Note: the PDK is modified. The flow below ran on IHP SG13G2 with a modified .lib file, in which the cells' delays, pin capacitances and power were randomly rescaled. The results are therefore not those of the original IHP SG13G2. The other PDK files (.lef, .gds, wire RC) are unchanged.

===== config.mk =====
export PLATFORM = ihp-sg13g2
export DESIGN_NAME = eve_add_gene_sequencer_flat
export DESIGN_NICKNAME = d
export VERILOG_FILES = /design/src/rtl/eve_add_gene_sequencer_pkg.sv /design/src/rtl/eve_add_gene_sequencer_if.sv /design/src/rtl/eve_add_gene_sequencer_slot.sv /design/src/rtl/eve_add_gene_sequencer.sv /design/src/flat_wrapper.sv
export SDC_FILE = /design/constraint.sdc
export NUM_CORES = 1
export LEC_CHECK = 0
export CORE_MARGIN = 25
export CORE_UTILIZATION = 45
export CTS_CLUSTER_SIZE = 6
export DETAILED_ROUTE_END_ITERATION = 16
export DONT_BUFFER_PORTS = 1
export LIB_FILES = /design/modified/sg13g2_stdcell_typ_1p20V_25C.lib
export SYNTH_ARGS = -nofsm -noshare
export SYNTH_HDL_FRONTEND = slang
export SYNTH_SLANG_ARGS = --single-unit

===== constraint.sdc =====
create_clock -name clk -period 3.15 [get_ports clk]
set_clock_uncertainty 0.05 [all_clocks]
set_input_delay 0.315 -clock clk [delete_from_list [all_inputs] [get_ports clk]]
set_output_delay 0.315 -clock clk [all_outputs]
set_load 0.03 [all_outputs]

===== src/rtl/eve_add_gene_sequencer_pkg.sv =====
// Shared definitions for the EvE add-gene sequencer: gene layout, idle gene, FSM states.
// Latency: n/a (declarations only).
// Backpressure: n/a.
package eve_add_gene_sequencer_pkg;

   localparam int GENE_W   = 64;
   localparam int ID_HI    = 63;
   localparam int ID_LO    = 56;
   localparam int TYPE_BIT = 55;   // 1 = connection gene, 0 = node gene

   localparam logic [7:0]        ID_INVALID   = 8'hFF;
   localparam logic [GENE_W-1:0] GENE_INVALID = {GENE_W{1'b1}};

   typedef enum logic [2:0] {
      ST_IDLE,
      ST_READ,
      ST_WAIT,
      ST_FEED,
      ST_CAPTURE,
      ST_DRAIN,
      ST_DONE
   } seq_state_t;

   // A gene slot carries data unless its id field holds the invalid/terminator id.
   function automatic logic gene_is_valid(input logic [GENE_W-1:0] gene);
      return gene[ID_HI:ID_LO] != ID_INVALID;
   endfunction

endpackage


===== src/rtl/eve_add_gene_sequencer_if.sv =====
// Bundles the parent-RAM read port, engine gene ports and child-RAM write port.
// Latency: n/a (wires only); parent read data returns one cycle after the strobe.
// Backpressure: none; the RAMs and engine always accept.
interface eve_add_gene_sequencer_if #(
   parameter int ADDR_W = 10
);
   import eve_add_gene_sequencer_pkg::*;

   logic              par_rd_en;
   logic [ADDR_W-1:0] par_rd_addr;
   logic [GENE_W-1:0] par_rd_data;

   logic [GENE_W-1:0] eng_in_gene;
   logic [GENE_W-1:0] eng_out1;
   logic [GENE_W-1:0] eng_out2;
   logic [GENE_W-1:0] eng_out3;

   logic              child_wr_en;
   logic [ADDR_W-1:0] child_wr_addr;
   logic [GENE_W-1:0] child_wr_data;

   // Sequencer side
   modport master (
      output par_rd_en, par_rd_addr,
      input  par_rd_data,
      output eng_in_gene,
      input  eng_out1, eng_out2, eng_out3,
      output child_wr_en, child_wr_addr, child_wr_data
   );

   // Memories and engine side
   modport slave (
      input  par_rd_en, par_rd_addr,
      output par_rd_data,
      input  eng_in_gene,
      output eng_out1, eng_out2, eng_out3,
      input  child_wr_en, child_wr_addr, child_wr_data
   );

endinterface


===== src/rtl/eve_add_gene_sequencer_slot.sv =====
// Picks the lowest-index pending output slot and returns the mask with that slot cleared.
// Latency: combinational.
// Backpressure: none; the caller decides whether to consume the selected slot.
module eve_slot_compactor (
   input  logic [2:0] valid,
   output logic       any,
   output logic [1:0] sel,
   output logic [2:0] valid_next
);

   // Fixed priority slot 0 > 1 > 2 keeps the engine's output order in the child genome.
   always_comb begin
      any        = |valid;
      sel        = 2'd0;
      valid_next = valid;
      if (valid[0]) begin
         sel           = 2'd0;
         valid_next[0] = 1'b0;
      end else if (valid[1]) begin
         sel           = 2'd1;
         valid_next[1] = 1'b0;
      end else if (valid[2]) begin
         sel           = 2'd2;
         valid_next[2] = 1'b0;
      end
   end

endmodule


===== src/rtl/eve_add_gene_sequencer.sv =====
// Walks one parent genome through the add-gene engine and compacts valid outputs into the child RAM.
// Latency: 4 cycles per parent gene plus 1 per valid engine output; done pulses after the last gene.
// Backpressure: none; stops early on a terminator gene or when the child RAM is full (overflow).
module eve_add_gene_sequencer
   import eve_add_gene_sequencer_pkg::*;
#(
   parameter int ADDR_W = 10
) (
   input  logic                         clk,
   input  logic                         Reset,
   input  logic                         start,
   input  logic [ADDR_W:0]              parent_len,
   eve_add_gene_sequencer_if.master     bus,
   output logic                         busy,
   output logic                         done,
   output logic                         overflow,
   output logic [ADDR_W:0]              child_len
);

   seq_state_t        state, state_n;
   logic [ADDR_W:0]   rd_ptr;
   logic [ADDR_W:0]   len_q;
   logic [GENE_W-1:0] eng_in_q;
   logic [GENE_W-1:0] slot0, slot1, slot2;
   logic [2:0]        valid;
   logic [2:0]        cap_valid;
   logic              any_valid;
   logic [1:0]        sel;
   logic [2:0]        valid_next;
   logic              more;
   logic              rd_en;
   logic              wr_en;
   logic              child_full;

   eve_slot_compactor u_compactor (
      .valid      (valid),
      .any        (any_valid),
      .sel        (sel),
      .valid_next (valid_next)
   );

   assign cap_valid  = {gene_is_valid(bus.eng_out3), gene_is_valid(bus.eng_out2),
                        gene_is_valid(bus.eng_out1)};
   assign more       = rd_ptr < len_q;
   // Counter width is ADDR_W+1, so the top bit alone marks a full child RAM.
   assign child_full = child_len[ADDR_W];

   // Next-state and strobes; a zero-valid capture skips DRAIN so it costs no cycles.
   always_comb begin
      state_n = state;
      rd_en   = 1'b0;
      wr_en   = 1'b0;
      unique case (state)
         ST_IDLE: begin
            if (start) state_n = (parent_len == '0) ? ST_DONE : ST_READ;
         end
         ST_READ: begin
            rd_en   = 1'b1;
            state_n = ST_WAIT;
         end
         ST_WAIT: begin
            state_n = gene_is_valid(bus.par_rd_data) ? ST_FEED : ST_DONE;
         end
         ST_FEED: begin
            state_n = ST_CAPTURE;
         end
         ST_CAPTURE: begin
            if (|cap_valid) state_n = ST_DRAIN;
            else            state_n = more ? ST_READ : ST_DONE;
         end
         ST_DRAIN: begin
            if (!any_valid) begin
               state_n = more ? ST_READ : ST_DONE;
            end else if (child_full) begin
               state_n = ST_DONE;
            end else begin
               wr_en = 1'b1;
               if (valid_next == 3'b000) state_n = more ? ST_READ : ST_DONE;
            end
         end
         ST_DONE: begin
            state_n = ST_IDLE;
         end
         default: state_n = ST_IDLE;
      endcase
   end

   // State register plus the datapath registers each state owns.
   always_ff @(posedge clk) begin
      if (Reset) begin
         state     <= ST_IDLE;
         rd_ptr    <= '0;
         len_q     <= '0;
         child_len <= '0;
         overflow  <= 1'b0;
         eng_in_q  <= GENE_INVALID;
         slot0     <= GENE_INVALID;
         slot1     <= GENE_INVALID;
         slot2     <= GENE_INVALID;
         valid     <= 3'b000;
      end else begin
         state <= state_n;
         unique case (state)
            ST_IDLE: begin
               if (start) begin
                  len_q     <= parent_len;
                  rd_ptr    <= '0;
                  child_len <= '0;
                  overflow  <= 1'b0;
               end
            end
            ST_READ: rd_ptr <= rd_ptr + 1'b1;
            ST_WAIT: begin
               if (gene_is_valid(bus.par_rd_data)) eng_in_q <= bus.par_rd_data;
            end
            ST_CAPTURE: begin
               eng_in_q <= GENE_INVALID;
               slot0    <= bus.eng_out1;
               slot1    <= bus.eng_out2;
               slot2    <= bus.eng_out3;
               valid    <= cap_valid;
            end
            ST_DRAIN: begin
               if (any_valid && child_full) begin
                  overflow <= 1'b1;
                  valid    <= 3'b000;
               end else if (any_valid) begin
                  child_len <= child_len + 1'b1;
                  valid     <= valid_next;
               end
            end
            default: ;
         endcase
      end
   end

   // Slot data mux for the child write port.
   always_comb begin
      bus.child_wr_data = slot0;
      unique case (sel)
         2'd1:    bus.child_wr_data = slot1;
         2'd2:    bus.child_wr_data = slot2;
         default: bus.child_wr_data = slot0;
      endcase
   end

   assign bus.par_rd_en     = rd_en;
   assign bus.par_rd_addr   = rd_ptr[ADDR_W-1:0];
   assign bus.eng_in_gene   = eng_in_q;
   assign bus.child_wr_en   = wr_en;
   assign bus.child_wr_addr = child_len[ADDR_W-1:0];
   assign busy              = (state != ST_IDLE) && (state != ST_DONE);
   assign done              = (state == ST_DONE);

endmodule


===== src/flat_wrapper.sv =====
// flat-port wrapper written by rule: the top's interface ports become plain ports
module eve_add_gene_sequencer_flat import eve_add_gene_sequencer_pkg::*;
#(
   parameter int ADDR_W = 10
)
  (clk, Reset, start, parent_len, busy, done, overflow, child_len, bus_par_rd_en, bus_par_rd_addr, bus_par_rd_data, bus_eng_in_gene, bus_eng_out1, bus_eng_out2, bus_eng_out3, bus_child_wr_en, bus_child_wr_addr, bus_child_wr_data);
  eve_add_gene_sequencer_if #(.ADDR_W(ADDR_W)) bus_i ();
  input  logic clk;
  input  logic Reset;
  input  logic start;
  input  logic [ADDR_W:0] parent_len;
  output logic busy;
  output logic done;
  output logic overflow;
  output logic [ADDR_W:0] child_len;
  output wire logic [$bits(bus_i.par_rd_en)-1:0] bus_par_rd_en;
  output wire logic [$bits(bus_i.par_rd_addr)-1:0] bus_par_rd_addr;
  input wire logic [$bits(bus_i.par_rd_data)-1:0] bus_par_rd_data;
  output wire logic [$bits(bus_i.eng_in_gene)-1:0] bus_eng_in_gene;
  input wire logic [$bits(bus_i.eng_out1)-1:0] bus_eng_out1;
  input wire logic [$bits(bus_i.eng_out2)-1:0] bus_eng_out2;
  input wire logic [$bits(bus_i.eng_out3)-1:0] bus_eng_out3;
  output wire logic [$bits(bus_i.child_wr_en)-1:0] bus_child_wr_en;
  output wire logic [$bits(bus_i.child_wr_addr)-1:0] bus_child_wr_addr;
  output wire logic [$bits(bus_i.child_wr_data)-1:0] bus_child_wr_data;
  assign bus_par_rd_en = bus_i.par_rd_en;
  assign bus_par_rd_addr = bus_i.par_rd_addr;
  assign bus_i.par_rd_data = bus_par_rd_data;
  assign bus_eng_in_gene = bus_i.eng_in_gene;
  assign bus_i.eng_out1 = bus_eng_out1;
  assign bus_i.eng_out2 = bus_eng_out2;
  assign bus_i.eng_out3 = bus_eng_out3;
  assign bus_child_wr_en = bus_i.child_wr_en;
  assign bus_child_wr_addr = bus_i.child_wr_addr;
  assign bus_child_wr_data = bus_i.child_wr_data;
  eve_add_gene_sequencer #(.ADDR_W(ADDR_W)) u_core (.clk(clk), .Reset(Reset), .start(start), .parent_len(parent_len), .bus(bus_i), .busy(busy), .done(done), .overflow(overflow), .child_len(child_len));
endmodule

===== ihp-sg13g2_excerpts/config.mk =====
# Some lines of ihp-sg13g2/config.mk
# The design's config.mk overrides what is set with ?=.
export DONT_USE_CELLS += \
sg13g2_lgcp_1 \
sg13g2_sighold \
sg13g2_slgcp_1 \
sg13g2_dfrbp_2
export CORE_MARGIN ?= 17.5
export PLACE_DENSITY ?= 0.65
export MIN_ROUTING_LAYER    ?= Metal2
export MAX_ROUTING_LAYER    ?= Metal5

===== ihp-sg13g2_excerpts/tech.lef =====
# Some lines of ihp-sg13g2/lef/sg13g2_tech.lef
LAYER Metal1
  TYPE ROUTING ;
  DIRECTION HORIZONTAL ;
  PITCH 0.42 ;
  WIDTH 0.16 ;
END Metal1
LAYER Metal2
  TYPE ROUTING ;
  DIRECTION VERTICAL ;
  PITCH 0.48 ;
  WIDTH 0.20 ;
END Metal2
LAYER Metal3
  TYPE ROUTING ;
  DIRECTION HORIZONTAL ;
  PITCH 0.42 ;
  WIDTH 0.20 ;
END Metal3
LAYER Metal4
  TYPE ROUTING ;
  DIRECTION VERTICAL ;
  PITCH 0.48 ;
  WIDTH 0.20 ;
END Metal4
LAYER Metal5
  TYPE ROUTING ;
  DIRECTION HORIZONTAL ;
  PITCH 0.42 ;
  WIDTH 0.20 ;
END Metal5
# Some lines of ihp-sg13g2/lef/sg13g2_stdcell.lef
SITE CoreSite
  CLASS CORE ;
  SIZE 0.48 BY 3.78 ;
END CoreSite

===== ihp-sg13g2_excerpts/setRC.tcl =====
# Some lines of ihp-sg13g2/setRC.tcl
# kohm/um and pF/um, for estimates until the routed wires are extracted.
set_layer_rc -layer Metal2 -resistance 2.53519E-03 -capacitance 1.69121E-04
set_layer_rc -layer Metal3 -resistance 1.54329E-03 -capacitance 1.82832E-04
set_layer_rc -layer Metal4 -resistance 6.31424E-04 -capacitance 1.66454E-04
set_layer_rc -layer Metal5 -resistance 6.84051E-04 -capacitance 8.57431E-05
set_wire_rc -signal -resistance 2.07259E-03 -capacitance 1.73072E-04
set_wire_rc -clock -resistance 2.48603E-03 -capacitance 1.44812E-04

===== ihp-sg13g2_excerpts/modified/cells.lib =====
/* modified .lib (not the original values) */
/* An excerpt, not the whole library; the values are the modified ones that the flow read. It holds,
   for a selection of cell families, the type with the most total area after synthesis of run 1.
   Some cells of the worst setup path after layout of run 1 are included. Some of that path's arcs
   have their delay table, with only the index points near the path's slews and loads. The other
   tables are samples, cut to their first index points. Other cells, attributes and tables are
   omitted. */
/* /design/modified/sg13g2_stdcell_typ_1p20V_25C.lib (modified) */
library (sg13g2_stdcell_typ_1p20V_25C) {
  delay_model : table_lookup;
  capacitive_load_unit (1,pf);
  leakage_power_unit : "1pW";
  time_unit : "1ns";
  voltage_unit : "1V";
  input_threshold_pct_fall : 50;
  input_threshold_pct_rise : 50;
  nom_voltage : 1.2;
  output_threshold_pct_fall : 50;
  output_threshold_pct_rise : 50;
  slew_lower_threshold_pct_fall : 20;
  slew_lower_threshold_pct_rise : 20;
  slew_upper_threshold_pct_fall : 80;
  slew_upper_threshold_pct_rise : 80;
  power_lut_template (POWER_7x7ds1) {
    variable_1 : input_transition_time;
    variable_2 : total_output_net_capacitance;
  }
  lu_table_template (TIMING_DELAY_7x7ds1) {
    variable_1 : input_net_transition;
    variable_2 : total_output_net_capacitance;
  }
  power_lut_template (passive_POWER_7x1ds1) {
    variable_1 : input_transition_time;
  }
  cell (sg13g2_a22oi_1) {
    area : 10.8486;
    cell_leakage_power : 140.254;
    pin (Y) {
      direction : "output";
      function : "!((A1*A2)+(B1*B2))";
      max_capacitance : 0.3;
      timing () {
        related_pin : "A1";
        timing_sense : negative_unate;
        timing_type : combinational;
        cell_rise (TIMING_DELAY_7x7ds1) {
          index_1 ("0.0186, 0.0966");
          index_2 ("0.001, 0.0234, 0.039");
          values ( \
            "0.0616458, 0.211527, 0.314345", \
            "0.0935119, 0.249496, 0.352739" \
          );
        }
      }
    }
    pin (A1) {
      direction : "input";
      capacitance : 0.00332086;
      rise_capacitance : 0.00329621;
      fall_capacitance : 0.00334552;
    }
    pin (A2) {
      direction : "input";
      capacitance : 0.00331239;
      rise_capacitance : 0.00336735;
      fall_capacitance : 0.00325743;
    }
    pin (B1) {
      direction : "input";
      capacitance : 0.00325052;
      rise_capacitance : 0.0033973;
      fall_capacitance : 0.00310375;
    }
    pin (B2) {
      direction : "input";
      capacitance : 0.00322647;
      rise_capacitance : 0.00329431;
      fall_capacitance : 0.00315864;
    }
  }
  cell (sg13g2_and4_1) {
    area : 14.5152;
    cell_leakage_power : 171.657;
    pin (X) {
      direction : "output";
      function : "(A*B*C*D)";
      max_capacitance : 0.3;
      timing () {
        related_pin : "A";
        timing_sense : positive_unate;
        timing_type : combinational;
        cell_rise (TIMING_DELAY_7x7ds1) {
          index_1 ("0.0186, 0.0966");
          index_2 ("0.001, 0.0234, 0.039");
          values ( \
            "0.153607, 0.265478, 0.326994", \
            "0.194211, 0.307008, 0.368415" \
          );
        }
      }
    }
    pin (A) {
      direction : "input";
      capacitance : 0.00175363;
      rise_capacitance : 0.00174374;
      fall_capacitance : 0.00176352;
    }
    pin (B) {
      direction : "input";
      capacitance : 0.00184688;
      rise_capacitance : 0.00187239;
      fall_capacitance : 0.00182137;
    }
    pin (C) {
      direction : "input";
      capacitance : 0.00184348;
      rise_capacitance : 0.00187588;
      fall_capacitance : 0.00181108;
    }
    pin (D) {
      direction : "input";
      capacitance : 0.00184937;
      rise_capacitance : 0.00188875;
      fall_capacitance : 0.00180998;
    }
  }
  cell (sg13g2_buf_1) {
    area : 7.2576;
    cell_leakage_power : 142.309;
    pin (X) {
      direction : "output";
      function : "A";
      max_capacitance : 0.3;
      timing () {
        related_pin : "A";
        timing_sense : positive_unate;
        timing_type : combinational;
        cell_rise (TIMING_DELAY_7x7ds1) {
          index_1 ("0.0186, 0.0966, 0.174, 0.3294, 0.6408, 1.263");
          index_2 ("0.001, 0.0234, 0.039, 0.0648");
          values ( \
            "0.052683, 0.122234, 0.168424, 0.244668", \
            "0.0879528, 0.158182, 0.204448, 0.280571", \
            "0.110015, 0.181026, 0.227204, 0.303456", \
            "0.140882, 0.214866, 0.260957, 0.336865", \
            "0.182379, 0.263948, 0.309644, 0.385455", \
            "0.238247, 0.334082, 0.379695, 0.454901" \
          );
        }
      }
    }
    pin (A) {
      direction : "input";
      capacitance : 0.00230866;
      rise_capacitance : 0.00233858;
      fall_capacitance : 0.00227873;
    }
  }
  cell (sg13g2_dfrbpq_1) {
    area : 48.9888;
    cell_leakage_power : 500.306;
    pin (Q) {
      direction : "output";
      function : "IQ";
      max_capacitance : 0.3;
      timing () {
        related_pin : "CLK";
        timing_sense : non_unate;
        timing_type : rising_edge;
        cell_rise (TIMING_DELAY_7x7ds1) {
          index_1 ("0.0186, 0.0966, 0.174");
          index_2 ("0.001, 0.0234, 0.039");
          values ( \
            "0.159438, 0.225987, 0.270169", \
            "0.197761, 0.264896, 0.309197", \
            "0.223943, 0.290955, 0.335244" \
          );
        }
      }
    }
    pin (CLK) {
      direction : "input";
      capacitance : 0.00252041;
      rise_capacitance : 0.00270211;
      fall_capacitance : 0.00230842;
      internal_power () {
        rise_power (passive_POWER_7x1ds1) {
          index_1 ("0.0186, 0.0966, 0.174");
          values ( \
            "0.0192214, 0.0185493, 0.0185952" \
          );
        }
      }
    }
    pin (D) {
      direction : "input";
      capacitance : 0.00129185;
      rise_capacitance : 0.00128267;
      fall_capacitance : 0.00130105;
    }
    pin (RESET_B) {
      direction : "input";
      capacitance : 0.00462886;
      rise_capacitance : 0.0046379;
      fall_capacitance : 0.00462133;
    }
    ff (IQ,IQN) {
      clear : "RESET_B'";
      clocked_on : "CLK";
      next_state : "D";
    }
  }
  cell (sg13g2_inv_1) {
    area : 5.4432;
    cell_leakage_power : 71.8236;
    pin (Y) {
      direction : "output";
      function : "!(A)";
      max_capacitance : 0.3;
      timing () {
        related_pin : "A";
        timing_sense : negative_unate;
        timing_type : combinational;
        cell_rise (TIMING_DELAY_7x7ds1) {
          index_1 ("0.0186, 0.0966, 0.174");
          index_2 ("0.001, 0.0234");
          values ( \
            "0.0302301, 0.124798", \
            "0.0585551, 0.187247", \
            "0.0727052, 0.236714" \
          );
        }
      }
    }
    pin (A) {
      direction : "input";
      capacitance : 0.00289612;
      rise_capacitance : 0.00294839;
      fall_capacitance : 0.00284387;
    }
  }
  cell (sg13g2_mux2_1) {
    area : 18.144;
    cell_leakage_power : 317.777;
    pin (X) {
      direction : "output";
      function : "(!S*A0)+(S*A1)";
      max_capacitance : 0.3;
      timing () {
        related_pin : "A0";
        timing_sense : positive_unate;
        timing_type : combinational;
        cell_rise (TIMING_DELAY_7x7ds1) {
          index_1 ("0.0186, 0.0966");
          index_2 ("0.001, 0.0234");
          values ( \
            "0.0793178, 0.150218", \
            "0.114972, 0.186207" \
          );
        }
      }
    }
    pin (A0) {
      direction : "input";
      capacitance : 0.00233566;
      rise_capacitance : 0.00237133;
      fall_capacitance : 0.00229999;
    }
    pin (A1) {
      direction : "input";
      capacitance : 0.00242307;
      rise_capacitance : 0.0024586;
      fall_capacitance : 0.00238755;
    }
    pin (S) {
      direction : "input";
      capacitance : 0.00424226;
      rise_capacitance : 0.00428114;
      fall_capacitance : 0.00420339;
    }
  }
  cell (sg13g2_nand2_1) {
    area : 7.2576;
    cell_leakage_power : 69.0588;
    pin (Y) {
      direction : "output";
      function : "!(A*B)";
      max_capacitance : 0.3;
      timing () {
        related_pin : "B";
        timing_sense : negative_unate;
        timing_type : combinational;
        cell_rise (TIMING_DELAY_7x7ds1) {
          index_1 ("0.0186, 0.0966, 0.174");
          index_2 ("0.001, 0.0234, 0.039");
          values ( \
            "0.0473976, 0.161524, 0.239029", \
            "0.0935035, 0.238917, 0.318643", \
            "0.118029, 0.300899, 0.389241" \
          );
        }
        cell_fall (TIMING_DELAY_7x7ds1) {
          index_1 ("0.0966, 0.174, 0.3294");
          index_2 ("0.001, 0.0234");
          values ( \
            "0.106853, 0.295457", \
            "0.132408, 0.351483", \
            "0.165276, 0.443179" \
          );
        }
      }
      internal_power () {
        related_pin : "B";
        rise_power (POWER_7x7ds1) {
          index_1 ("0.0186, 0.0966");
          index_2 ("0.001, 0.0234");
          values ( \
            "0.00197569, 0.00212513", \
            "0.00182118, 0.00198725" \
          );
        }
      }
    }
    pin (A) {
      direction : "input";
      capacitance : 0.00279935;
      rise_capacitance : 0.00283981;
      fall_capacitance : 0.00275889;
    }
    pin (B) {
      direction : "input";
      capacitance : 0.00288878;
      rise_capacitance : 0.00300315;
      fall_capacitance : 0.00277439;
    }
  }
  cell (sg13g2_nor2_1) {
    area : 7.2576;
    cell_leakage_power : 136.824;
    pin (Y) {
      direction : "output";
      function : "!(A+B)";
      max_capacitance : 0.3;
      timing () {
        related_pin : "A";
        timing_sense : negative_unate;
        timing_type : combinational;
        cell_rise (TIMING_DELAY_7x7ds1) {
          index_1 ("0.0966, 0.174");
          index_2 ("0.039, 0.0648, 0.108");
          values ( \
            "0.317651, 0.478336, 0.746731", \
            "0.34822, 0.50901, 0.777657" \
          );
        }
      }
    }
    pin (A) {
      direction : "input";
      capacitance : 0.00322312;
      rise_capacitance : 0.00319291;
      fall_capacitance : 0.00325333;
    }
    pin (B) {
      direction : "input";
      capacitance : 0.0030942;
      rise_capacitance : 0.00317234;
      fall_capacitance : 0.00301606;
    }
  }
  cell (sg13g2_o21ai_1) {
    area : 9.072;
    cell_leakage_power : 167.165;
    pin (Y) {
      direction : "output";
      function : "!((A1+A2)*B1)";
      max_capacitance : 0.3;
      timing () {
        related_pin : "A1";
        timing_sense : negative_unate;
        timing_type : combinational;
        cell_rise (TIMING_DELAY_7x7ds1) {
          index_1 ("0.0186, 0.0966, 0.174");
          index_2 ("0.001, 0.0234");
          values ( \
            "0.100262, 0.33544", \
            "0.143022, 0.384048", \
            "0.170826, 0.425647" \
          );
        }
      }
      internal_power () {
        related_pin : "B1";
        rise_power (POWER_7x7ds1) {
          index_1 ("0.0186, 0.0966");
          index_2 ("0.001, 0.0234");
          values ( \
            "0.00314157, 0.00409425", \
            "0.00285707, 0.00365642" \
          );
        }
      }
    }
    pin (A1) {
      direction : "input";
      capacitance : 0.00340527;
      rise_capacitance : 0.00349882;
      fall_capacitance : 0.00331171;
    }
    pin (A2) {
      direction : "input";
      capacitance : 0.00337401;
      rise_capacitance : 0.00356282;
      fall_capacitance : 0.0031852;
    }
    pin (B1) {
      direction : "input";
      capacitance : 0.00324173;
      rise_capacitance : 0.00333262;
      fall_capacitance : 0.00315084;
    }
  }
  cell (sg13g2_or2_1) {
    area : 9.072;
    cell_leakage_power : 117.193;
    pin (X) {
      direction : "output";
      function : "(A+B)";
      max_capacitance : 0.3;
      timing () {
        related_pin : "A";
        timing_sense : positive_unate;
        timing_type : combinational;
        cell_rise (TIMING_DELAY_7x7ds1) {
          index_1 ("0.0966, 0.174");
          index_2 ("0.001, 0.0234, 0.039");
          values ( \
            "0.106625, 0.182432, 0.232006", \
            "0.133947, 0.210745, 0.260272" \
          );
        }
      }
    }
    pin (A) {
      direction : "input";
      capacitance : 0.00175281;
      rise_capacitance : 0.0017461;
      fall_capacitance : 0.00175951;
    }
    pin (B) {
      direction : "input";
      capacitance : 0.00163096;
      rise_capacitance : 0.00166776;
      fall_capacitance : 0.00159414;
    }
  }
  cell (sg13g2_tiehi) {
    area : 7.2576;
    cell_leakage_power : 85.9378;
    pin (L_HI) {
      direction : "output";
      function : "1";
    }
  }
  cell (sg13g2_xor2_1) {
    area : 14.5152;
    cell_leakage_power : 221.78;
    pin (X) {
      direction : "output";
      function : "(A^B)";
      max_capacitance : 0.3;
      timing () {
        related_pin : "A";
        timing_sense : non_unate;
        timing_type : combinational;
        cell_rise (TIMING_DELAY_7x7ds1) {
          index_1 ("0.0186, 0.0966");
          index_2 ("0.001, 0.0234");
          values ( \
            "0.0722332, 0.23452", \
            "0.107428, 0.275233" \
          );
        }
      }
    }
    pin (A) {
      direction : "input";
      capacitance : 0.00591763;
      rise_capacitance : 0.00598806;
      fall_capacitance : 0.00584719;
    }
    pin (B) {
      direction : "input";
      capacitance : 0.00528968;
      rise_capacitance : 0.00537327;
      fall_capacitance : 0.00520608;
    }
  }
}

The following results are with the modified .lib, not the original.
* After elaboration in Yosys (flattened, before gate mapping)
Index checks and enable logic that the tools add are counted.
** Word-level totals
- Logic and storage cells :: 84
- Output and inout bits :: 164
- Flip-flop bits (word level) :: 296
- Input bits :: 270
** Operators by class
- Eq/ne operators :: 20
- Order comparisons :: 1
- Reductions and logical operators :: 19
- Muxes and demuxes :: 32
- Add/sub/neg operators :: 2
** Operator list (number)
- $pmux 64 s2 :: 2
- $mux 64 :: 1
- $pmux 11 s2 :: 2
- $mux 11 :: 3
- $ne 8x8->1 const B :: 4
- $mux 3 :: 10
- $add 11x1->11 const B :: 2
- $pmux 3 s6 :: 1
- $logic_not 11->1 :: 1
- $lt 11x11->1 :: 1
- $reduce_and 2->1 :: 5
- $eq 3x3->1 const B :: 3
- $mux 2 :: 4
- $reduce_bool 2->1 :: 4
- $mux 1 :: 7
- $eq 3x2->1 const B :: 2
- $logic_not 3->1 :: 2
- $ne 2x1->1 const B :: 3
- $pmux 3 s2 :: 1
- $reduce_or 3->1 :: 2
- $ne 2x2->1 const B :: 2
- $ne 4x3->1 const B :: 1
- $reduce_and 4->1 :: 1
- $eq 3x1->1 const B :: 1
- other kinds (8) :: 9

* Longest topological paths before layout
Gate-level depths: netlist of run 1.
- Depth after elaboration :: 7
- Depth in mapped cells :: 9
- Gate-level depth less buffers :: 6

* Cells and area by module
Synthesis of run 1 repeated with hierarchy kept, for this count alone.
** Second synthesis, totals
- Cells, all modules :: 1674
- Area total of the unflattened synthesis :: 26128.4 um^2
** Modules (own cells, without submodules)
- eve_add_gene_sequencer :: cells each 1666, area an instance 26057.7 um^2, instances 1
- eve_slot_compactor :: cells each 8, area an instance 70.8 um^2, instances 1

* Worst setup path before layout of run 1
OpenSTA, ideal clock, no wires.
- Kind :: register to register
- From :: reg u_core.state[1]
- To :: reg u_core.rd_ptr[10]
- Required time :: 2.970 ns
- Setup slack :: 1.465 ns
- Cell stages (with the launch flop) :: 8
- Path buffers :: 1
- Setup time :: 0.130 ns
- Data arrival time :: 1.505 ns
- Period minus slack after synthesis :: 1.685 ns
- Path through :: dfrbpq_1 -> nand2b_2 -> nor2_2 -> and4_1 -> buf_4 -> nand4_1 -> nand2b_1 -> a21oi_1
** Between the ends
- Cells in the longest elaborated chain, start to end :: 3
- Elaborated cells on any way between the ends :: 6
** Ends and longest elaborated chain
- start: declaration :: RTL line eve_add_gene_sequencer.sv:20 : seq_state_t state, state_n;
- start signal: assignment :: RTL line eve_add_gene_sequencer.sv:102 : state <= state_n;
- $eq 3x1->1 or $logic_not 3->1 (tied branches) :: RTL line eve_add_gene_sequencer.sv:103 : unique case (state)
- $reduce_bool 2->1 (no line) or $ne 2x2->1 (tied branches)
- $reduce_and 2->1 (no line)
- end signal: assignment :: RTL line eve_add_gene_sequencer.sv:112 : ST_READ: rd_ptr <= rd_ptr + 1'b1;
- end: declaration :: RTL line eve_add_gene_sequencer.sv:21 : logic [ADDR_W:0] rd_ptr;
Several ways; a longest one is shown, not always the timed one.
A chain may end at the register's enable or synchronous reset.

* Worst setup path in the final report of run 1
- From :: reg u_core.valid[0]
- To :: out bus_child_wr_data[62]
** Between the ends
- Cells in the longest elaborated chain, start to end :: 3
- Elaborated cells on any way between the ends :: 4
** Ends and longest elaborated chain
- start: declaration :: RTL line eve_add_gene_sequencer.sv:25 : logic [2:0] valid;
- start signal: assignment :: RTL line eve_add_gene_sequencer.sv:121 : valid <= cap_valid;
- start signal: assignment :: RTL line eve_add_gene_sequencer.sv:129 : valid <= valid_next;
- $mux 2 * :: RTL line eve_add_gene_sequencer_slot.sv:16 : if (valid[0]) begin
- $eq 2x2->1 or $eq 2x1->1 (tied branches) :: RTL line eve_add_gene_sequencer.sv:140 : unique case (sel)
- $pmux 64 s2 * :: RTL line eve_add_gene_sequencer.sv:140
- end: declaration :: RTL line flat_wrapper.sv:25 : output wire logic [$bits(bus_i.child_wr_data)-1:0] bus_child_wr_data;
Every way passes the cells marked *; elsewhere a longest branch is shown, timed or not.

* The excerpt's cells in the synthesized netlist of run 1
** Instances and area
- dfrbpq_1 :: number 296, area 14500.7 um^2
- nand2_1 :: number 488, area 3541.7 um^2
- o21ai_1 :: number 200, area 1814.4 um^2
- buf_1 :: number 156, area 1132.2 um^2
- a22oi_1 :: number 64, area 694.3 um^2
- nor2_1 :: number 32, area 232.2 um^2
- xor2_1 :: number 6, area 87.1 um^2
- inv_1 :: number 11, area 59.9 um^2
- mux2_1 :: number 3, area 54.4 um^2
- and4_1 :: number 3, area 43.5 um^2
- or2_1 :: number 4, area 36.3 um^2
- tiehi :: number 1, area 7.3 um^2
- types not in the excerpt (21) :: number 399, area 3817.5 um^2
- all cells :: number 1663, area 26021.5 um^2

* Worst setup path after layout of run 1, arc by arc
Extracted parasitics: loads include the wires, and delays are computed at the effective capacitance, not at the whole load.
** Start of the path
- Kind :: register to output
- Clock arrival at the launching flip-flop :: 0.3520 ns
** Arcs
- dfrbpq_1 :: timing arc CLK -> Q, edges rise -> rise, wire delay to the input 0.0000 ns, input slew 0.0257 ns, output load 0.0227 pF, cell delay 0.2274 ns, output arrival 0.5794 ns
- or2_1 :: timing arc A -> X, edges rise -> rise, wire delay to the input 0.0001 ns, input slew 0.1007 ns, output load 0.0131 pF, cell delay 0.1491 ns, output arrival 0.7286 ns
- nor2_1 :: timing arc B -> Y, edges rise -> fall, wire delay to the input 0.0001 ns, input slew 0.0716 ns, output load 0.0308 pF, cell delay 0.1317 ns, output arrival 0.8604 ns
- nor2_1 :: timing arc A -> Y, edges fall -> rise, wire delay to the input 0.0008 ns, input slew 0.1138 ns, output load 0.0409 pF, cell delay 0.3356 ns, output arrival 1.1967 ns
- buf_1 :: timing arc A -> X, edges rise -> rise, wire delay to the input 0.0002 ns, input slew 0.3747 ns, output load 0.0463 pF, cell delay 0.2887 ns, output arrival 1.4856 ns
- buf_1 :: timing arc A -> X, edges rise -> rise, wire delay to the input 0.0014 ns, input slew 0.2062 ns, output load 0.0391 pF, cell delay 0.2332 ns, output arrival 1.7203 ns
- nand2_1 :: timing arc B -> Y, edges rise -> fall, wire delay to the input 0.0021 ns, input slew 0.1750 ns, output load 0.0047 pF, cell delay 0.1687 ns, output arrival 1.8911 ns
- nand2_1 :: timing arc B -> Y, edges fall -> rise, wire delay to the input 0.0001 ns, input slew 0.0994 ns, output load 0.0041 pF, cell delay 0.1146 ns, output arrival 2.0058 ns
- buf_1 :: timing arc A -> X, edges rise -> rise, wire delay to the input 0.0000 ns, input slew 0.0844 ns, output load 0.0362 pF, cell delay 0.1900 ns, output arrival 2.1958 ns
** End of the path
- Data arrival time :: 2.1966 ns
- Required time :: 2.7850 ns
- Setup slack :: 0.5884 ns

The following results are with the modified .lib, not the original.
==> flow_metrics.tcl, run 1 <==
set metrics [dict create \
    run_status "completed" \
    clk_latency_ns 0.35 \
    clk_pin_slew_ns 0.03 \
    design.core.area_mm2 0.0572 \
    clock_tree.buffer_depth 3 \
    grtUsagemetal4 0.000101 \
    postLayoutCoreUtil 0.551 \
    terminus_of_the_critical_flop_to_flop_path "u_core.bus.eng_in_gene[15]$_SDFFE_PP1P_" \
    max_fanout_violation_count 0 \
    worst_ir_drop_vdd_uv 30200 \
    ys_ff_latch 296 \
    globalplace.congestion 0.599 \
    criticalPathCategory "flop to primary output" \
    wire_per_inst_um 31.7 \
    htree_num_levels 3 \
    number_of_vias_per_cell_after_detailed_routing 5.89 \
    wire_length_of_the_first_global_routing_pass_um 96900 \
    cts_root_buffer "sg13g2_buf_8" \
    static_leakage_nw 2470 \
    regToRegStartpoint "u_core.state[0]$_SDFFE_PP0P_" \
    min-delay-start "parent_len[0]" \
    grt.overflow.total 0 \
    worstSetupStartpointType "flop" \
    cts_inserted_buffers 59 \
    worst_case_reg_to_reg_path_depth 8 \
    cp-startpoint "u_core.valid[0]$_SDFFE_PP0P_" \
    pin_count 434 \
    endpoint_kind "primary output" \
    nNetsFinal 2373 \
    syn-cell-area_mm2 0.0260 \
    drv_cap 0 \
    grt_antenna_before_repair 0 \
    die_h_um 290 \
    number_of_pins_with_negative_max_slew_slack_in_the_final_report 0 \
    largest_family_of_logic_cells_by_synthesized_area "simple AND/OR/NAND/NOR gates" \
    place_hpwl_um 54900 \
    timing.setup.tns_ns 0 \
    r2r_slack_ns 0.89 \
    synth.yosys.warnings 1 \
    min-delay-path-class "input pin to flop" \
    synth_seq_area_share 0.557 \
    fraction_of_the_mapped_netlist_area_in_compound_gates 0.113 \
    drt_drc_violations_left 0 \
    use_metal2 0.251 \
    drive_above_1_share 0.0351 \
    synth-xor-area-share 0.00614 \
    grt-busiest-layer "Metal2" \
    worst-slew-pin-transition_ns 0.539 \
    count_of_buffers_added_by_post_cts_timing_repair_for_setup 0 \
    antennaDiodeCount 0 \
    clkSinkCount 296 \
    slew_headroom 0.785 \
    firstDrtPassIters 5 \
    global_route.usage.metal3 0.158 \
    hold-path-cell-count 2 \
    synth.mux.area_fraction 0.00209 \
    grt_use_total 0.0999 \
    detailedPlace.worstSlack_ns 0.912 \
    worstPathMaxFanout 8 \
    critPathArrivalTime_ns 2.20 \
    power.density_mw_per_mm2 695 \
    worst-endpoint-required_ns 2.78 \
    timing.final.ws_setup_ns 0.588 \
    timing.final.crit_period_ns 2.56 \
    area_growth_pct 21.0 \
    synthDistinctLibCells 33 \
    dr_total_vias 12400 \
    routed_wl_um 66800 \
    rsz0062_at_grt "no" \
    synthCells 1663 \
    dieArea_mm2 0.0844 \
    achievable-frequency_mhz 390 \
    row_count 63 \
    setup_violations 0 \
    tritoncts_clock_tree "done" \
    hold_viol_final 0 \
    crit_share_post_route 0.813 \
    antenna_violation_net_count_after_detailed_routing 0 \
    dieWidth_um 290 \
    drt_iter0_markers 951 \
    port_buffers 0 \
    postSynthAreaPerCell_um2 15.6 \
    grt_max_degree 25 \
    timing.hold.worst_endpoint "u_core.len_q[0]$_SDFFE_PP0P_" \
    hold_ws_ns 0.0607 \
    start_util 0.455 \
    synth_simple_gate_area_frac 0.269 \
    via_count_of_the_first_global_routing_pass 12500 \
    taps 0 \
]
[power breakdown]
| group | internal [mW] | switching, mW | total [mW] |
|---|---|---|---|
| sequential | 10.9 | 0.745 | 11.6 |
| clock | 4.32 | 1.23 | 5.55 |
| combinational | 1.76 | 2.96 | 4.72 |
| total | 17.0 | 4.93 | 21.9 |
[cells in the final DEF, fill, tap and decap left out, types with 6 or more instances in the layout]
| cell | Yosys | routed |
|---|---|---|
| sg13g2_buf_8 | 1 | 9 |
| sg13g2_nand2_1 | 488 | 488 |
| sg13g2_nand4_1 | 14 | 14 |
| sg13g2_buf_1 | 156 | 250 |
| sg13g2_inv_1 | 11 | 11 |
| sg13g2_a21oi_1 | 28 | 28 |
| sg13g2_nor2b_1 | 11 | 11 |
| sg13g2_nor3_1 | 7 | 7 |
| sg13g2_nand3_1 | 270 | 270 |
| sg13g2_a22oi_1 | 64 | 64 |
| sg13g2_o21ai_1 | 200 | 200 |
| sg13g2_buf_16 | 0 | 56 |
| sg13g2_tiehi | 1 | 296 |
| sg13g2_xor2_1 | 6 | 6 |
| sg13g2_nor2_1 | 32 | 32 |
| sg13g2_a221oi_1 | 6 | 6 |
| sg13g2_dfrbpq_1 | 296 | 296 |
| sg13g2_nand2b_1 | 19 | 19 |
| sg13g2_a21o_1 | 6 | 6 |
[area by class of cell]
cell class                      instances  area [µm²]
Clock buffer                           65        2750
Multi-Input combinational cell       1185       10200
Clock inverter                          1        10.9
Tie cell                              296        2150
Fill cell                            3203       25700
Timing Repair Buffer                  254        1860
Inverter                               11        59.9
Sequential cell                       296       14500
[cells by family after synthesis]
family / Yosys count
compound gates: 305
xor+xnor: 11
other cells: 1
simple gates: 866
mux: 3
flops: 296
buf+inv: 181
[routing by layer]
layer / share of wire / wire, µm / vias up
Metal1: - / - / 6458
Metal2: 0.54 / 35900 / 5676
Metal3: 0.44 / 29500 / 268
Metal4: 0.022 / 1440 / 7
Metal5: 0.00060 / 40 / -
[what timing repair did]
action,in CTS,in global routing
resized for setup,0,0
hold buffers,1,0
hold endpoints to repair,24,0
[stage by stage]
| stage | area [µm²] | instances | total power [mW] |
|---|---|---|---|
| finish | 31500 | 2108 | 21.9 |
| global route | 31500 | 2108 | 22.6 |
| CTS | 31500 | 2105 | 22.0 |
| detailed placement | 28700 | 2038 | 16.4 |
| global placement | 28700 | 2038 | 16.3 |
| floorplan | 28200 | 1958 | 14.9 |
[synth_stat cells, drive strengths merged]
cell | number | area share
or3 | 2 | 0.00098
nand3b | 4 | 0.0020
nor2 | 34 | 0.0098
xnor2 | 5 | 0.0028
tiehi | 1 | 0.00028
nand4 | 14 | 0.0059
a21o | 6 | 0.0029
nor4 | 3 | 0.0013
inv | 11 | 0.0023
nand3 | 270 | 0.094
and3 | 2 | 0.00098
a21oi | 29 | 0.010
nand2b | 20 | 0.0072
a22oi | 64 | 0.027
xor2 | 6 | 0.0033
buf | 170 | 0.050
and4 | 3 | 0.0017
or2 | 4 | 0.0014
nor2b | 11 | 0.0038
a221oi | 6 | 0.0033
o21ai | 200 | 0.070
nor3 | 7 | 0.0024
dfrbpq | 296 | 0.56
and2 | 4 | 0.0014
nand2 | 488 | 0.14
mux2 | 3 | 0.0021
[critical path: stages, from the launching register on]
cell             delay (ns)
sg13g2_dfrbpq_1        0.23
sg13g2_or2_1           0.15
sg13g2_nor2_1          0.13
sg13g2_nor2_1          0.34
sg13g2_buf_1           0.29
sg13g2_buf_1           0.23
sg13g2_nand2_1         0.17
sg13g2_nand2_1         0.11
sg13g2_buf_1           0.19
[flip-flops by register name, summed over array words and instances (netlist names)]
| name | count |
|---|---|
| u_core.bus.eng_in_gene | 64 |
| u_core.child_len | 11 |
| u_core.len_q | 11 |
| u_core.overflow | 1 |
| u_core.rd_ptr | 11 |
| u_core.slot0 | 64 |
| u_core.slot1 | 64 |
| u_core.slot2 | 64 |
| u_core.state | 3 |
| u_core.valid | 3 |
[worst max path at each step]
stage | cells after the start | slack, ns | end
finish | 8 | 0.59 | bus_child_wr_data[62]
floorplan | 7 | 1.46 | u_core.rd_ptr[10]$_SDFFE_PP0P_
global placement | 8 | 1.00 | u_core.bus.eng_in_gene[35]$_SDFFE_PP1P_
detailed placement | 8 | 0.91 | u_core.bus.eng_in_gene[41]$_SDFFE_PP1P_
CTS | 8 | 0.54 | bus_child_wr_data[62]
global route | 8 | 0.35 | bus_child_wr_data[62]
No activity file was read; power rests on OpenSTA's default activity.
==> inputs of run 2 (changes only) <==
Clock period 3.15 ns to 2.5 ns, I/O delays scaled along.
The following results are with the modified .lib, not the original.
==> flow_metrics.tcl, run 2 (synthesis results as in run 1) <==
set metrics [dict create \
    via_count_of_the_first_global_routing_pass 13000 \
    wire_per_inst_um 31.3 \
    worst_ir_drop_vdd_uv 31900 \
    drt_iter0_markers 887 \
    globalplace.congestion 0.609 \
    grt_max_degree 25 \
    worstSetupStartpointType "flop" \
    taps 0 \
    clk_pin_slew_ns 0.03 \
    cts_root_buffer "sg13g2_buf_8" \
    hold_viol_final 0 \
    nNetsFinal 2409 \
    power.clock.fraction 0.244 \
    worst-slew-pin-transition_ns 0.702 \
    power.density_mw_per_mm2 883 \
    clock_tree.buffer_depth 3 \
    power.net_switching_mw 6.28 \
    achievable-frequency_mhz 436 \
    dr_total_vias 12500 \
    placed_area_mm2 0.0293 \
    hold_ws_ns 0.0295 \
    slew_headroom 0.720 \
    htree_num_levels 3 \
    stdcell_count 2144 \
    grt_antenna_before_repair 0 \
    rsz0062_at_grt "no" \
    start_util 0.455 \
    criticalPathCategory "flop to primary output" \
    min-delay-path-class "input pin to flop" \
    place_hpwl_um 54900 \
    antenna_violation_net_count_after_detailed_routing 0 \
    comb_power_share 0.243 \
    grt.overflow.total 0 \
    most-common-layout-cells "sg13g2_nand2_1 (488), sg13g2_dfrbpq_1 (296), sg13g2_tiehi (296)" \
    routed-wl-metal3_um 30100 \
    sw_frac_of_total 0.220 \
    seq_power_share 0.513 \
    clkSinkCount 296 \
    pin_count 434 \
    worstPathMaxFanout 8 \
    area_growth_pct 24.2 \
    setup_violations 0 \
    timing.setup.tns_ns 0 \
    critPathArrivalTime_ns 1.99 \
    final_common_cell "sg13g2_nand2_1" \
    timing.final.crit_period_ns 2.29 \
    max_fanout_violation_count 0 \
    design.core.area_mm2 0.0572 \
    drv_cap 0 \
    worst-endpoint-required_ns 2.20 \
    number_of_pins_with_negative_max_slew_slack_in_the_final_report 0 \
    metal4_length_um 1550 \
    static_leakage_nw 2430 \
    cts_inserted_buffers 59 \
    endpoint_kind "primary output" \
    dieWidth_um 290 \
    run_status "completed" \
    drt-metal2-wl_um 35400 \
    wire_length_of_the_first_global_routing_pass_um 97800 \
    routed_wl_um 67000 \
    clk_latency_ns 0.36 \
    drive_above_1_share 0.0672 \
    firstDrtPassIters 5 \
    drt_drc_violations_left 0 \
    crit_share_post_route 0.917 \
    intPower_mw 22.3 \
    layout.cell_area.non_filler_mm2 0.0323 \
    die_h_um 290 \
    grt_use_total 0.100 \
    total_placed_cells_including_tap_cells 2063 \
    number_of_vias_per_cell_after_detailed_routing 5.81 \
    row_count 63 \
    tritoncts_clock_tree "done" \
    dieArea_mm2 0.0844 \
    antennaDiodeCount 0 \
    port_buffers 0 \
]
run 2: cell count changes in the layout (fill, tap and decap cells not counted), sizes merged:
| cell | previous run | this run |
|---|---|---|
| dlygate4sd3 | 1 | 10 |
| buf | 318 | 345 |
run 2: final timing paths:
path,startpoint,endpoint,slack (ns),depth (start not counted)
worst max-delay path,u_core.valid[0]$_SDFFE_PP0P_,bus_child_wr_data[19],0.21,9
worst min-delay path,parent_len[9],u_core.len_q[9]$_SDFFE_PP0P_,0.03,2
worst max register to register,u_core.state[1]$_SDFFE_PP0P_,u_core.len_q[10]$_SDFFE_PP0P_,0.34,8
worst min register to register,u_core.len_q[0]$_SDFFE_PP0P_,u_core.len_q[0]$_SDFFE_PP0P_,0.29,2
run 2: repair_timing:
item                       CTS  global route
hold endpoints to repair    24             0
pin swaps                    0             1
setup endpoints to repair   35            17
hold buffers                10             0
setup buffers                0             1
gates resized for setup      2             4
run 2: area by class of cell:
| cell class | count | area (µm²) |
|---|---|---|
| Multi-Input combinational cell | 1185 | 10200 |
| Sequential cell | 296 | 14500 |
| Clock buffer | 65 | 2750 |
| Timing Repair Buffer | 290 | 2680 |
| Fill cell | 3106 | 24800 |
| Inverter | 11 | 59.9 |
| Tie cell | 296 | 2150 |
| Clock inverter | 1 | 10.9 |
run 2: metrics by stage:
step	setup slack, ns	power (mW)	utilization
global placement	0.363	21.5	0.513
finish	0.208	28.5	0.565
CTS	0.0350	28.6	0.564
floorplan	0.815	18.7	-
detailed placement	0.272	21.6	0.513
global route	0.0444	29.5	0.565
run 2: critical path: stages (launching register included):
cell,delay (ns)
sg13g2_dfrbpq_1,0.22
sg13g2_or2_1,0.18
sg13g2_nor2_2,0.18
sg13g2_buf_1,0.19
sg13g2_buf_2,0.16
sg13g2_buf_2,0.17
sg13g2_buf_2,0.17
sg13g2_a22oi_1,0.12
sg13g2_nand2_1,0.11
sg13g2_buf_4,0.14
run 2: routing by layer:
| layer | up-vias | share of wire | GRT usage |
|---|---|---|---|
| Metal5 | - | 0.000060 | 0 |
| Metal4 | 2 | 0.023 | 0.00247 |
| Metal3 | 242 | 0.45 | 0.161 |
| Metal2 | 5693 | 0.53 | 0.247 |
| Metal1 | 6530 | - | - |
run 2: power groups by stage:
stage | Combinational (mW) | Clock (mW) | Sequential, mW
global route | 7.56 | 7.22 | 14.8
CTS | 6.90 | 7.02 | 14.7
global placement | 6.75 | 0 | 14.7
detailed placement | 6.84 | 0 | 14.7
floorplan | 4.27 | 0 | 14.4
finish | 6.94 | 6.97 | 14.6
